[src/rtl/pc_fetch_unit_pkg.sv]
// Shared definitions for the PC / fetch-sequencing stage: FSM encoding,
// reset vector default, PC step and control-field widths.
package pc_fetch_unit_pkg;

    typedef enum logic [1:0] {
        ST_IDLE   = 2'd0,
        ST_FETCH  = 2'd1,
        ST_BUBBLE = 2'd2
    } fetch_state_e;

    localparam logic [31:0] RESET_VECTOR_DEFAULT = 32'h0000_0000;
    localparam logic [31:0] PC_STEP              = 32'd4;
    localparam int          JUMP_TARGET_W        = 26;
    localparam int          BRANCH_OFFSET_W      = 32;

    // J-type target: keep the region bits of pc4, splice in the word index.
    function automatic logic [31:0] jump_addr(input logic [31:0]              pc4,
                                              input logic [JUMP_TARGET_W-1:0] tgt);
        return {pc4[31:28], tgt, 2'b00};
    endfunction

    // Branch target: word offset scaled to bytes, modulo 2^32.
    function automatic logic [31:0] branch_addr(input logic [31:0]                pc4,
                                                input logic [BRANCH_OFFSET_W-1:0] off);
        return pc4 + {off[29:0], 2'b00};
    endfunction

endpackage

[src/rtl/pc_fetch_unit_pc_next_calc.sv]
// Combinational next-PC resolution. Selects jump > taken branch > sequential
// and flags a redirect when a qualified jump or taken branch is present.
module pc_next_calc
    import pc_fetch_unit_pkg::*;
(
    input  logic [31:0]                pc_i,
    input  logic [31:0]                instr_pc_i,
    input  logic                       resolve_valid_i,
    input  logic                       branch_eq_i,
    input  logic                       branch_ne_i,
    input  logic                       alu_zero_i,
    input  logic [BRANCH_OFFSET_W-1:0] branch_offset_i,
    input  logic                       jump_i,
    input  logic [JUMP_TARGET_W-1:0]   jump_target_i,
    output logic [31:0]                next_pc_o,
    output logic                       redirect_o
);

    logic [31:0] pc4;
    logic        taken;
    logic        do_jump;
    logic        do_branch;

    assign pc4       = instr_pc_i + PC_STEP;
    assign taken     = (branch_eq_i & alu_zero_i) | (branch_ne_i & ~alu_zero_i);
    assign do_jump   = resolve_valid_i & jump_i;
    assign do_branch = resolve_valid_i & taken;

    // Priority select of the following PC; redirect covers both non-sequential cases.
    always_comb begin
        next_pc_o  = pc_i + PC_STEP;
        redirect_o = 1'b0;
        if (do_jump) begin
            next_pc_o  = jump_addr(pc4, jump_target_i);
            redirect_o = 1'b1;
        end else if (do_branch) begin
            next_pc_o  = branch_addr(pc4, branch_offset_i);
            redirect_o = 1'b1;
        end
    end

endmodule

[src/rtl/pc_fetch_unit.sv]
// Program counter and fetch sequencer feeding instruction memory.
// FSM IDLE -> FETCH <-> BUBBLE; one squash bubble follows every redirect.
// Optional accepted-fetch counter enabled by defining FETCH_PERF_COUNT_EN;
// otherwise fetch_count is tied to zero.
//
// Handshake: a fetch transfers on a rising edge where fetch_valid and
// fetch_ready are both high. While fetch_valid is high and not yet accepted,
// fetch_addr is held stable. fetch_valid is dropped in a redirect cycle so the
// wrong-path address can never be accepted.
module pc_fetch_unit
    import pc_fetch_unit_pkg::*;
#(
    parameter logic [31:0] RESET_VECTOR = RESET_VECTOR_DEFAULT,
    parameter int          ADDR_W       = 32
) (
    input  logic                       clk,
    input  logic                       reset,
    output logic [ADDR_W-1:0]          fetch_addr,
    output logic                       fetch_valid,
    input  logic                       fetch_ready,
    output logic [ADDR_W-1:0]          instr_pc,
    input  logic                       resolve_valid,
    input  logic                       branch_eq,
    input  logic                       branch_ne,
    input  logic                       alu_zero,
    input  logic [BRANCH_OFFSET_W-1:0] branch_offset,
    input  logic                       jump,
    input  logic [JUMP_TARGET_W-1:0]   jump_target,
    output logic [31:0]                fetch_count
);

    fetch_state_e      state_q, state_d;
    logic [ADDR_W-1:0] pc_q, pc_d;
    logic [ADDR_W-1:0] instr_pc_q, instr_pc_d;
    logic [ADDR_W-1:0] next_pc;
    logic              redirect;
    logic              accept;

    pc_next_calc u_next (
        .pc_i            (pc_q),
        .instr_pc_i      (instr_pc_q),
        .resolve_valid_i (resolve_valid),
        .branch_eq_i     (branch_eq),
        .branch_ne_i     (branch_ne),
        .alu_zero_i      (alu_zero),
        .branch_offset_i (branch_offset),
        .jump_i          (jump),
        .jump_target_i   (jump_target),
        .next_pc_o       (next_pc),
        .redirect_o      (redirect)
    );

    // Next-state, PC update and handshake decode.
    always_comb begin
        state_d     = state_q;
        pc_d        = pc_q;
        instr_pc_d  = instr_pc_q;
        fetch_valid = 1'b0;
        accept      = 1'b0;
        case (state_q)
            ST_IDLE: begin
                state_d = ST_FETCH;
            end
            ST_FETCH: begin
                if (redirect) begin
                    pc_d    = next_pc;
                    state_d = ST_BUBBLE;
                end else begin
                    fetch_valid = 1'b1;
                    if (fetch_ready) begin
                        accept     = 1'b1;
                        instr_pc_d = pc_q;
                        pc_d       = next_pc;
                    end
                end
            end
            ST_BUBBLE: begin
                state_d = ST_FETCH;
            end
            default: begin
                state_d = ST_IDLE;
            end
        endcase
    end

    // State, PC and decode-PC registers; reset wins over any pending redirect.
    always_ff @(posedge clk) begin
        if (reset) begin
            state_q    <= ST_IDLE;
            pc_q       <= RESET_VECTOR;
            instr_pc_q <= '0;
        end else begin
            state_q    <= state_d;
            pc_q       <= pc_d;
            instr_pc_q <= instr_pc_d;
        end
    end

    assign fetch_addr = pc_q;
    assign instr_pc   = instr_pc_q;

`ifdef FETCH_PERF_COUNT_EN
    logic [31:0] fetch_count_q, fetch_count_d;

    // Accepted-fetch counter, wraps naturally at 2^32.
    always_comb begin
        fetch_count_d = fetch_count_q;
        if (accept) begin
            fetch_count_d = fetch_count_q + 32'd1;
        end
    end

    // Counter register.
    always_ff @(posedge clk) begin
        if (reset) begin
            fetch_count_q <= '0;
        end else begin
            fetch_count_q <= fetch_count_d;
        end
    end

    assign fetch_count = fetch_count_q;
`else
    logic unused_accept;
    assign unused_accept = accept;
    assign fetch_count   = 32'h0;
`endif

endmodule
[config.mk]
export PLATFORM = asap7
export DESIGN_NAME = pc_fetch_unit
export DESIGN_NICKNAME = d
export VERILOG_FILES = /design/src/rtl/pc_fetch_unit_pkg.sv /design/src/rtl/pc_fetch_unit_pc_next_calc.sv /design/src/rtl/pc_fetch_unit.sv
export SDC_FILE = /design/constraint.sdc
export NUM_CORES = 1
export LEC_CHECK = 0
export ABC_AREA = 1
export CAP_MARGIN = 20
export CORE_ASPECT_RATIO = 0.5
export CORE_UTILIZATION = 28
export CORNER = TC
export CTS_BUF_LIST = BUFx8_ASAP7_75t_R
export DETAILED_ROUTE_END_ITERATION = 16
export DONT_BUFFER_PORTS = 1
export PLACE_DENSITY = 0.41
export SYNTH_ARGS = -nofsm -noshare
export SYNTH_HDL_FRONTEND = slang
export SYNTH_SLANG_ARGS = --single-unit
[constraint.sdc]
# times in ps, capacitances in fF
create_clock -name clk -period 680 [get_ports clk]
set_input_delay 136 -clock clk [delete_from_list [all_inputs] [get_ports clk]]
set_output_delay 136 -clock clk [all_outputs]
set_load 3 [all_outputs]
==> results.json, run 1 <==
{
  "drv_cap": 0,
  "endpoint_kind": "flip-flop",
  "drive_gt1_share_pct": 23.9,
  "die_h_microns": 16.0,
  "first_pass_iters": 4,
  "power.total_mw": 0.380,
  "synthFlopType": "DFFHQNx1",
  "fmax_mhz": 1890,
  "cp_max_fo": 7,
  "routed-wl-m4_microns": 211,
  "drc": 0,
  "cp_common_cell": "NAND2x1",
  "setup_violations": 0,
  "drt_iter0_markers": 103,
  "holdWs_ps": 62.4,
  "layout.nets": 1097,
  "routed-wl-m3_microns": 1410,
  "grt_pass1_wl_microns": 4600,
  "place_hpwl_microns": 2640,
  "rsz0062_at_grt": "false",
  "rows": 51,
  "synth_fa_ha_area_share_pct": 0.541,
  "yosysTopAreaCell": "DFFHQNx1",
  "synth_xor_area_share_pct": 7.57,
  "ys_warn_count": 1,
  "fin_cells": 1163,
  "cts_hold_buffers": 0,
  "grt_overflow": 0,
  "crit_slowest_cell": "DFFHQNx1",
  "synth_simple_gate_area_share_pct": 32.9,
  "post-place-ws_ps": 159,
  "placed_cells": 1147,
  "cts_buffer_depth": 2,
  "cp_top_family": "simple AND/OR/NAND/NOR gates",
  "drv_slew": 0,
  "clock_sinks": 66,
  "synth_common_cells": "INVx1 (166), NAND2x1 (140), NOR2x1 (113)",
  "port_buffers": 0,
  "post-route-period-util_pct": 77.6,
  "vias": 8425,
  "max_slew_margin_pct": 36.4,
  "m2Wirelength_microns": 1360,
  "cts_resized": 0,
  "design.die.area_sq_um": 483,
  "ctsRootBufferMaster": "BUFx8",
  "clkLatencyLatePin_ps": 55,
  "detail-route-antenna-nets": 0,
  "ys_seq_elements": 66,
  "die_x_microns": 30.1,
  "crit_path_start_kind": "flip-flop",
  "ys_seq_area_share_pct": 17.4,
  "cts_buffers": 9,
  "synth_most_common_cell": "INVx1",
  "final_hold_viol_count": 0,
  "core_area_sq_um": 386,
  "path_cells": "NOR2x2, NAND2x2, NOR2x2, NAND2x2, XOR2x2, XOR2x1, INVx1, NOR2x1, AND2x2, NAND2x1, AOI21x1, NAND2x1, NAND2x1, NAND2x1, AOI21x1, OAI21x1, AOI21x1",
  "min_path_type": "reg2reg",
  "start_util_pct": 28.6,
  "crit_arrival_ps": 576,
  "max_stage_delay_ps": 73,
  "area_growth_pct": 3.09,
  "syn_inst": 1040,
  "syn-cell-area_sq_um": 111,
  "path_buf_inv": 1,
  "p_leak_nw": 95.4,
  "power_density_mw_per_mm2": 3330,
  "wire_per_inst_microns": 2.75,
  "vias_per_cell": 7.24,
  "synth_top_cell_area_share_pct": 17.4,
  "wl_microns": 3200,
  "ios": 163,
  "tightest_slew_ps": 204,
  "cts_setup_buffers": 0,
  "cp.required_ps": 728,
  "postSynthAreaPerCell_sq_um": 0.106,
  "first_global_vias": 7563,
  "status": "finished clean",
  "grt_usage_pct": 7.91,
  "clock_skew_ps": 3.45,
  "cts.clk_slew.worst_paths_ps": 16,
  "grt_max_degree": 41,
  "gp_congestion": 0.575,
  "ir_worst_vdd_v": 0.00107,
  "synth_cell_types": 36,
  "synth-compound-area-share_pct": 30.7,
  "cts_tree": "built",
  "timing_worst_setup_path_type": "reg2reg",
  "setup_slack_ps": 152,
  "synth_area_leaders": "DFFHQNx1 (17%), NAND2x1 (11%), NOR2x1 (8.9%)",
  "htreeDepth": 3,
  "async_flop_share_pct": 0,
  "synth_comb_area_leader": "simple AND/OR/NAND/NOR gates",
  "antenna_cells": 0,
  "period_minus_slack_ps": 528,
  "fin_tns_setup_ps": 0
}
[path summary, 6_finish.rpt]
kind                                  start             end  slack [ps]  cells past startpoint
worst min register to register   state_q[0]      state_q[0]          62                      1
worst max register to register  instr_pc[2]  fetch_addr[26]         152                     17
worst max-delay path            instr_pc[2]  fetch_addr[26]         152                     17
worst min-delay path             state_q[0]      state_q[0]          62                      1
[area by class of cell]
type	instances	area [sq um]
fillers	1987	272
clock inverters	7	0.452
multi-input cells	742	79.3
well taps	128	3.73
clock buffers	9	1.57
flip-flops and latches	66	19.2
repair buffers	8	0.700
inverters	171	7.55
tie cells	32	1.40
[power by group]
group / internal [mW] / leakage (nW) / switching (mW) / total (mW)
clock: 0.0482 / 2.58 / 0.0481 / 0.0963
sequential: 0.128 / 14.7 / 0.0101 / 0.138
combinational: 0.0559 / 78.1 / 0.0893 / 0.145
total: 0.232 / 95.4 / 0.148 / 0.380
[metrics by stage]
stage               util, %  cell area (sq um)
finish                 29.5                114
global route           29.5                114
CTS                    29.5                114
detailed placement     29.0                112
global placement       29.0                112
floorplan                 -                112
[metal layers]
| metal | global-route usage [%] | vias to the layer above | part of all wire (%) |
|---|---|---|---|
| M2 | 18.5 | 4598 | 42 |
| M6 | 0 | 0 | 0 |
| M4 | 2.11 | 151 | 6.6 |
| M7 | 0 | - | 0 |
| M5 | 3.25 | 0 | 6.8 |
| M1 | - | 3272 | - |
| M3 | 14.8 | 404 | 44 |
[state kept, by name (all words and copies together) (netlist names)]
register    cells
fetch_addr     32
instr_pc       32
state_q         2
[kinds of logic (layout without fill, tap and decap cells)]
logic type	count (synthesis)	after routing
AND/OR/NAND/NOR	377	377
XOR/XNOR	52	52
buffers and inverters	231	195
AO/OA/AOI/OAI	309	309
adder cells (fa/ha/maj)	4	4
other	1	32
flip-flops	66	66
[cell usage in the layout, fill, tap and decap left out, types with 3 or more instances in the layout]
| cell type | netlist | final |
|---|---|---|
| NAND3x1 | 22 | 22 |
| INVx1 | 166 | 168 |
| AO21x1 | 52 | 52 |
| NAND2x1 | 140 | 140 |
| BUFx8 | 0 | 9 |
| INVx2 | 5 | 7 |
| TIELOx1 | 1 | 32 |
| OR3x1 | 7 | 7 |
| OR2x2 | 5 | 5 |
| AND2x2 | 39 | 39 |
| AOI21x1 | 79 | 79 |
| DFFHQNx1 | 66 | 66 |
| NOR2x1 | 113 | 113 |
| XNOR2x2 | 3 | 3 |
| AO32x1 | 6 | 6 |
| AND3x1 | 21 | 21 |
| MAJx2 | 3 | 3 |
| OAI21x1 | 65 | 65 |
| NAND2x2 | 10 | 10 |
| XOR2x2 | 47 | 47 |
| NOR2x2 | 13 | 13 |
| OA211x2 | 39 | 39 |
| AO221x1 | 5 | 5 |
| OA21x2 | 60 | 60 |
| BUFx3 | 2 | 8 |
Power figures use the tool's default switching activity.
==> run 2, diff against run 1 <==
ABC_AREA = 0   (was 1)
clock period = 540 ps   (was 680 ps; I/O delays follow)
==> results.json, run 2 <==
{
  "status": "finished clean",
  "tightest_slew_ps": 221,
  "synth_area_leaders": "DFFHQNx1 (17%), XNOR2x2 (9.7%), OA211x2 (8.7%)",
  "synth_most_common_cell": "INVx1",
  "cts_setup_buffers": 0,
  "htreeDepth": 3,
  "start_util_pct": 28.6,
  "cts_resized": 0,
  "ys_seq_area_share_pct": 17.5,
  "die_x_microns": 30.1,
  "timing_worst_setup_path_type": "reg2reg",
  "fmax_mhz": 1900,
  "endpoint_kind": "flip-flop",
  "clock_skew_ps": 3.33,
  "first_global_vias": 8310,
  "rsz0062_at_grt": "false",
  "grt_max_degree": 66,
  "antenna_cells": 0,
  "cts_buffers": 9,
  "fin_cells": 1115,
  "power_density_mw_per_mm2": 4270,
  "drv_slew": 0,
  "grt_pass1_wl_microns": 4870,
  "path_buf_inv": 0,
  "drive_gt1_share_pct": 39.7,
  "max_stage_delay_ps": 60,
  "final_util_pct": 30.0,
  "drt_iter0_markers": 151,
  "period_minus_slack_ps": 527,
  "core_area_sq_um": 386,
  "min_path_type": "in2reg",
  "cts.clk_slew.worst_paths_ps": 16,
  "wire_per_inst_microns": 3.03,
  "synthFlopType": "DFFHQNx1",
  "async_flop_share_pct": 0,
  "layout.nets": 1049,
  "crit_slowest_cell": "OR5x1",
  "holdWs_ps": 48.3,
  "max_slew_margin_pct": 30.9,
  "grt_overflow": 0,
  "ir_worst_vdd_v": 0.00128,
  "wl_microns": 3380,
  "r2r_setup_slack_ps": 13,
  "r2r-start": "fetch_addr[6]",
  "postSynthAreaPerCell_sq_um": 0.113,
  "reg2reg_to": "fetch_addr[31]",
  "worstHoldStart": "reset",
  "design.die.area_sq_um": 482,
  "grt_usage_pct": 8.27,
  "rr_worst_depth": 12,
  "cp_max_fo": 5,
  "ys_seq_elements": 66,
  "worst_hold_path.endpoint": "fetch_addr[21]",
  "first_pass_iters": 4,
  "whs_path_depth": 1,
  "syn-cell-area_sq_um": 110,
  "detail-route-antenna-nets": 0,
  "setup_violations": 0,
  "crit_arrival_ps": 570,
  "clock_sinks": 66,
  "drc": 0,
  "crit_path_start_kind": "flip-flop",
  "yosysTopAreaCell": "DFFHQNx1",
  "final_common_cell": "INVx1",
  "layout_common_cells": "INVx1 (99), OA211x2 (82), AO21x1 (76)",
  "synth_common_cells": "INVx1 (98), OA211x2 (82), BUFx2 (80)",
  "rows": 51,
  "cp.required_ps": 582,
  "cts_hold_buffers": 0,
  "place_hpwl_microns": 2710,
  "drv_cap": 0,
  "cts_buffer_depth": 2,
  "synth_cell_types": 40,
  "placed_cells": 1099,
  "vias": 8981,
  "ctsRootBufferMaster": "BUFx8",
  "cp_top_family": "simple AND/OR/NAND/NOR gates",
  "gp_congestion": 0.573,
  "vias_per_cell": 8.05,
  "post-route-period-util_pct": 97.6,
  "fin_tns_setup_ps": 0,
  "fillerInstances": 1928,
  "cts_tree": "built",
  "area_growth_pct": 5.13,
  "port_buffers": 0,
  "path_cells": "OR5x1, OR5x1, OR3x1, OR4x1, OR3x1, OR3x1, OR5x1, NOR2x1, XNOR2x2, AO21x1, OA211x2, OAI21x1",
  "ys_warn_count": 1,
  "final_hold_viol_count": 0,
  "syn_inst": 974,
  "p_leak_nw": 106,
  "clkLatencyLatePin_ps": 56,
  "synth_top_cell_area_share_pct": 17.5,
  "ios": 163,
  "die_h_microns": 16.0
}
run 2: cell families (layout without fill, tap and decap cells):
family	after synthesis	count (layout)	share of synthesized area (%)
and+or+nand+nor	328	328	27.7
AOI/OAI and AO/OA	305	305	32.1
buffers and inverters	181	163	9.41
xor gates and xnor gates	78	78	11.4
DFF	66	66	17.5
adders and majority gates	15	15	1.85
other	1	32	0.0397
run 2: worst max path at each step:
stage                  startpoint             end  slack [ps]  cells past startpoint
floorplan           fetch_addr[2]  fetch_addr[31]         -14                     12
global placement      instr_pc[6]  fetch_addr[28]          13                     12
finish              fetch_addr[6]  fetch_addr[31]          13                     12
CTS                   instr_pc[6]  fetch_addr[28]           5                     12
detailed placement    instr_pc[6]  fetch_addr[28]          10                     12
global route          instr_pc[2]  fetch_addr[28]         0.5                     12
run 2: cell type report:
cell class / count / area [sq um] / share of cell area [%]
multi-input combinational: 726 / 80.7 / 69.7
sequential: 66 / 19.2 / 16.6
timing repair buffer: 49 / 4.34 / 3.75
inverter: 98 / 4.30 / 3.71
tap: 128 / 3.73 / 3.22
clock buffer: 10 / 1.75 / 1.51
tie: 32 / 1.40 / 1.21
clock inverter: 6 / 0.408 / 0.352
run 2: power by group:
part           switching (mW)  internal, mW  leakage, nW  total [mW]
clock                  0.0630        0.0664         2.80       0.129
combinational           0.101        0.0920         88.5       0.193
sequential             0.0116         0.161         14.7       0.173
total                   0.175         0.319          106       0.495
run 2: stage by stage:
step                      cell area [sq um]  setup WS [ps]  power [mW]
after global placement                  114           13.4       0.371
after floorplan                         112          -13.7       0.349
after CTS                               116           5.01       0.500
final                                   116           12.9       0.495
after global routing                    116          0.529       0.513
after detailed placement                114           9.76       0.371
run 2: routing by layer:
metal	wire, microns	global-route usage, %	vias up
M1	-	-	3400
M2	1380	18.0	5038
M3	1560	16.2	400
M4	221	2.95	143
M5	206	3.12	0
M6	0	0	0
M7	0	0	-
==> run 3, diff against run 2 <==
--- a/config.mk
+++ b/config.mk
@@ -16,2 +16,3 @@
 export PLACE_DENSITY = 0.41
+export SLEW_MARGIN = 15
 export SYNTH_ARGS = -nofsm -noshare
==> constraint.sdc (replaced) <==
# times in ps, capacitances in fF
create_clock -name clk -period 540 [get_ports clk]
set_input_delay 27 -clock clk [delete_from_list [all_inputs] [get_ports clk]]
set_output_delay 27 -clock clk [all_outputs]
set_load 3 [all_outputs]
==> results.json, run 3 (synthesized netlist as in run 2, its figures left out) <==
{
  "fin_tns_setup_ps": 0,
  "clock_skew_ps": 4.13,
  "place_hpwl_microns": 2700,
  "drc": 0,
  "crit_path_start_kind": "flip-flop",
  "rsz0062_at_grt": "false",
  "layout_common_cells": "INVx1 (100), OA211x2 (82), AO21x1 (76)",
  "ir_worst_vdd_v": 0.00152,
  "final_common_cell": "INVx1",
  "drv_slew": 0,
  "cp.required_ps": 589,
  "wire_per_inst_microns": 3.02,
  "grt_pass1_wl_microns": 4870,
  "power_density_mw_per_mm2": 4180,
  "max_stage_delay_ps": 74,
  "port_buffers": 0,
  "antenna_cells": 0,
  "power.total_mw": 0.486,
  "drv_cap": 0,
  "drive_gt1_share_pct": 40.0,
  "grt_overflow": 0,
  "htreeDepth": 3,
  "die_h_microns": 16.0,
  "ctsRootBufferMaster": "BUFx8",
  "crit_arrival_ps": 576,
  "final_area_sq_um": 116,
  "ios": 163,
  "design.die.area_sq_um": 482,
  "fmax_mhz": 1900,
  "rows": 51,
  "cp_max_fo": 5,
  "cp_common_cell": "OA211x2",
  "min_path_type": "in2reg",
  "holdWs_ps": 5.56,
  "start_util_pct": 28.6,
  "cts_buffers": 9,
  "status": "finished clean",
  "area_growth_pct": 5.34,
  "core_area_sq_um": 386,
  "vias_per_cell": 8.06,
  "grt_usage_pct": 8.30,
  "cts.clk_slew.worst_paths_ps": 16,
  "gp_congestion": 0.571,
  "wl_microns": 3390,
  "crit_slowest_cell": "OR5x2",
  "post-route-period-util_pct": 97.5,
  "max_slew_margin_pct": 30.4,
  "first_pass_iters": 4,
  "path_cells": "OR5x2, OR4x1, OA211x2, OA211x2, OR2x2, AO21x1, AO221x1, AO22x1, OA211x2, AO21x1, AO221x1, AO32x1",
  "grt_max_degree": 66,
  "timing_worst_setup_path_type": "reg2reg",
  "drt_iter0_markers": 231,
  "period_minus_slack_ps": 527,
  "setup_violations": 0,
  "endpoint_kind": "flip-flop",
  "final_hold_viol_count": 0,
  "detail-route-antenna-nets": 0,
  "first_global_vias": 8027,
  "die_x_microns": 30.1,
  "layout.nets": 1056,
  "vias": 9031,
  "r2r_setup_slack_ps": 13,
  "clock_sinks": 66,
  "cts_buffer_depth": 2,
  "p_leak_nw": 106,
  "place_area_sq_um": 114,
  "tightest_slew_ps": 223,
  "clkLatencyLatePin_ps": 56,
  "cts_tree": "built"
}
[run 3: per-layer routing]
metal	global-route usage (%)	routed length, microns	part of all wire (%)
M2	18.6	1390	41
M3	16.2	1580	47
M4	2.59	217	6.4
M5	3.02	201	5.9
M6	0	0	0
M7	0	0	0
[run 3: critical path, delay by kind of cell, from the launching register on]
kind             cells  cell delay, ps
AND/OR/NAND/NOR      3             156
flip-flops           1              60
AO/OA/AOI/OAI        9             299
[run 3: final cells by class]
type                            count  area [sq um]
Clock buffer                        9          1.57
Clock inverter                      6         0.335
Fill cell                        1939           270
Inverter                           98          4.30
Multi-Input combinational cell    726          80.7
Sequential cell                    66          19.2
Tap cell                          128          3.73
Tie cell                           32          1.40
Timing Repair Buffer               56          4.83
[run 3: metrics by stage]
step	setup slack (ps)	utilization, %	cells
after floorplan	-13.7	-	1005
after global placement	14.4	29.4	1100
after detailed placement	7.88	29.4	1100
after CTS	3.96	30.0	1120
after global routing	1.24	30.1	1121
final	13.3	30.1	1121
[run 3: repair_timing]
action                                 4_1_cts  5_1_grt
hold buffers                                 5        0
endpoints found under the hold margin        5        0
setup buffers                                0        1
setup endpoints to repair                    0        3
resized for setup                            0        2
[run 3: worst paths after layout]
path	start	depth (start not counted)	to
hold / removal	jump_target[17]	2	fetch_addr[19]
setup reg to reg	instr_pc[2]	12	fetch_addr[28]
setup / recovery	instr_pc[2]	12	fetch_addr[28]
hold reg to reg	state_q[0]	1	state_q[0]
[run 3: power breakdown]
group / total (mW) / switching [mW] / internal [mW] / leakage (nW)
Clock: 0.119 / 0.0597 / 0.0594 / 2.43
Sequential: 0.172 / 0.0114 / 0.161 / 14.7
Combinational: 0.194 / 0.101 / 0.0928 / 89.1
Total: 0.486 / 0.172 / 0.313 / 106
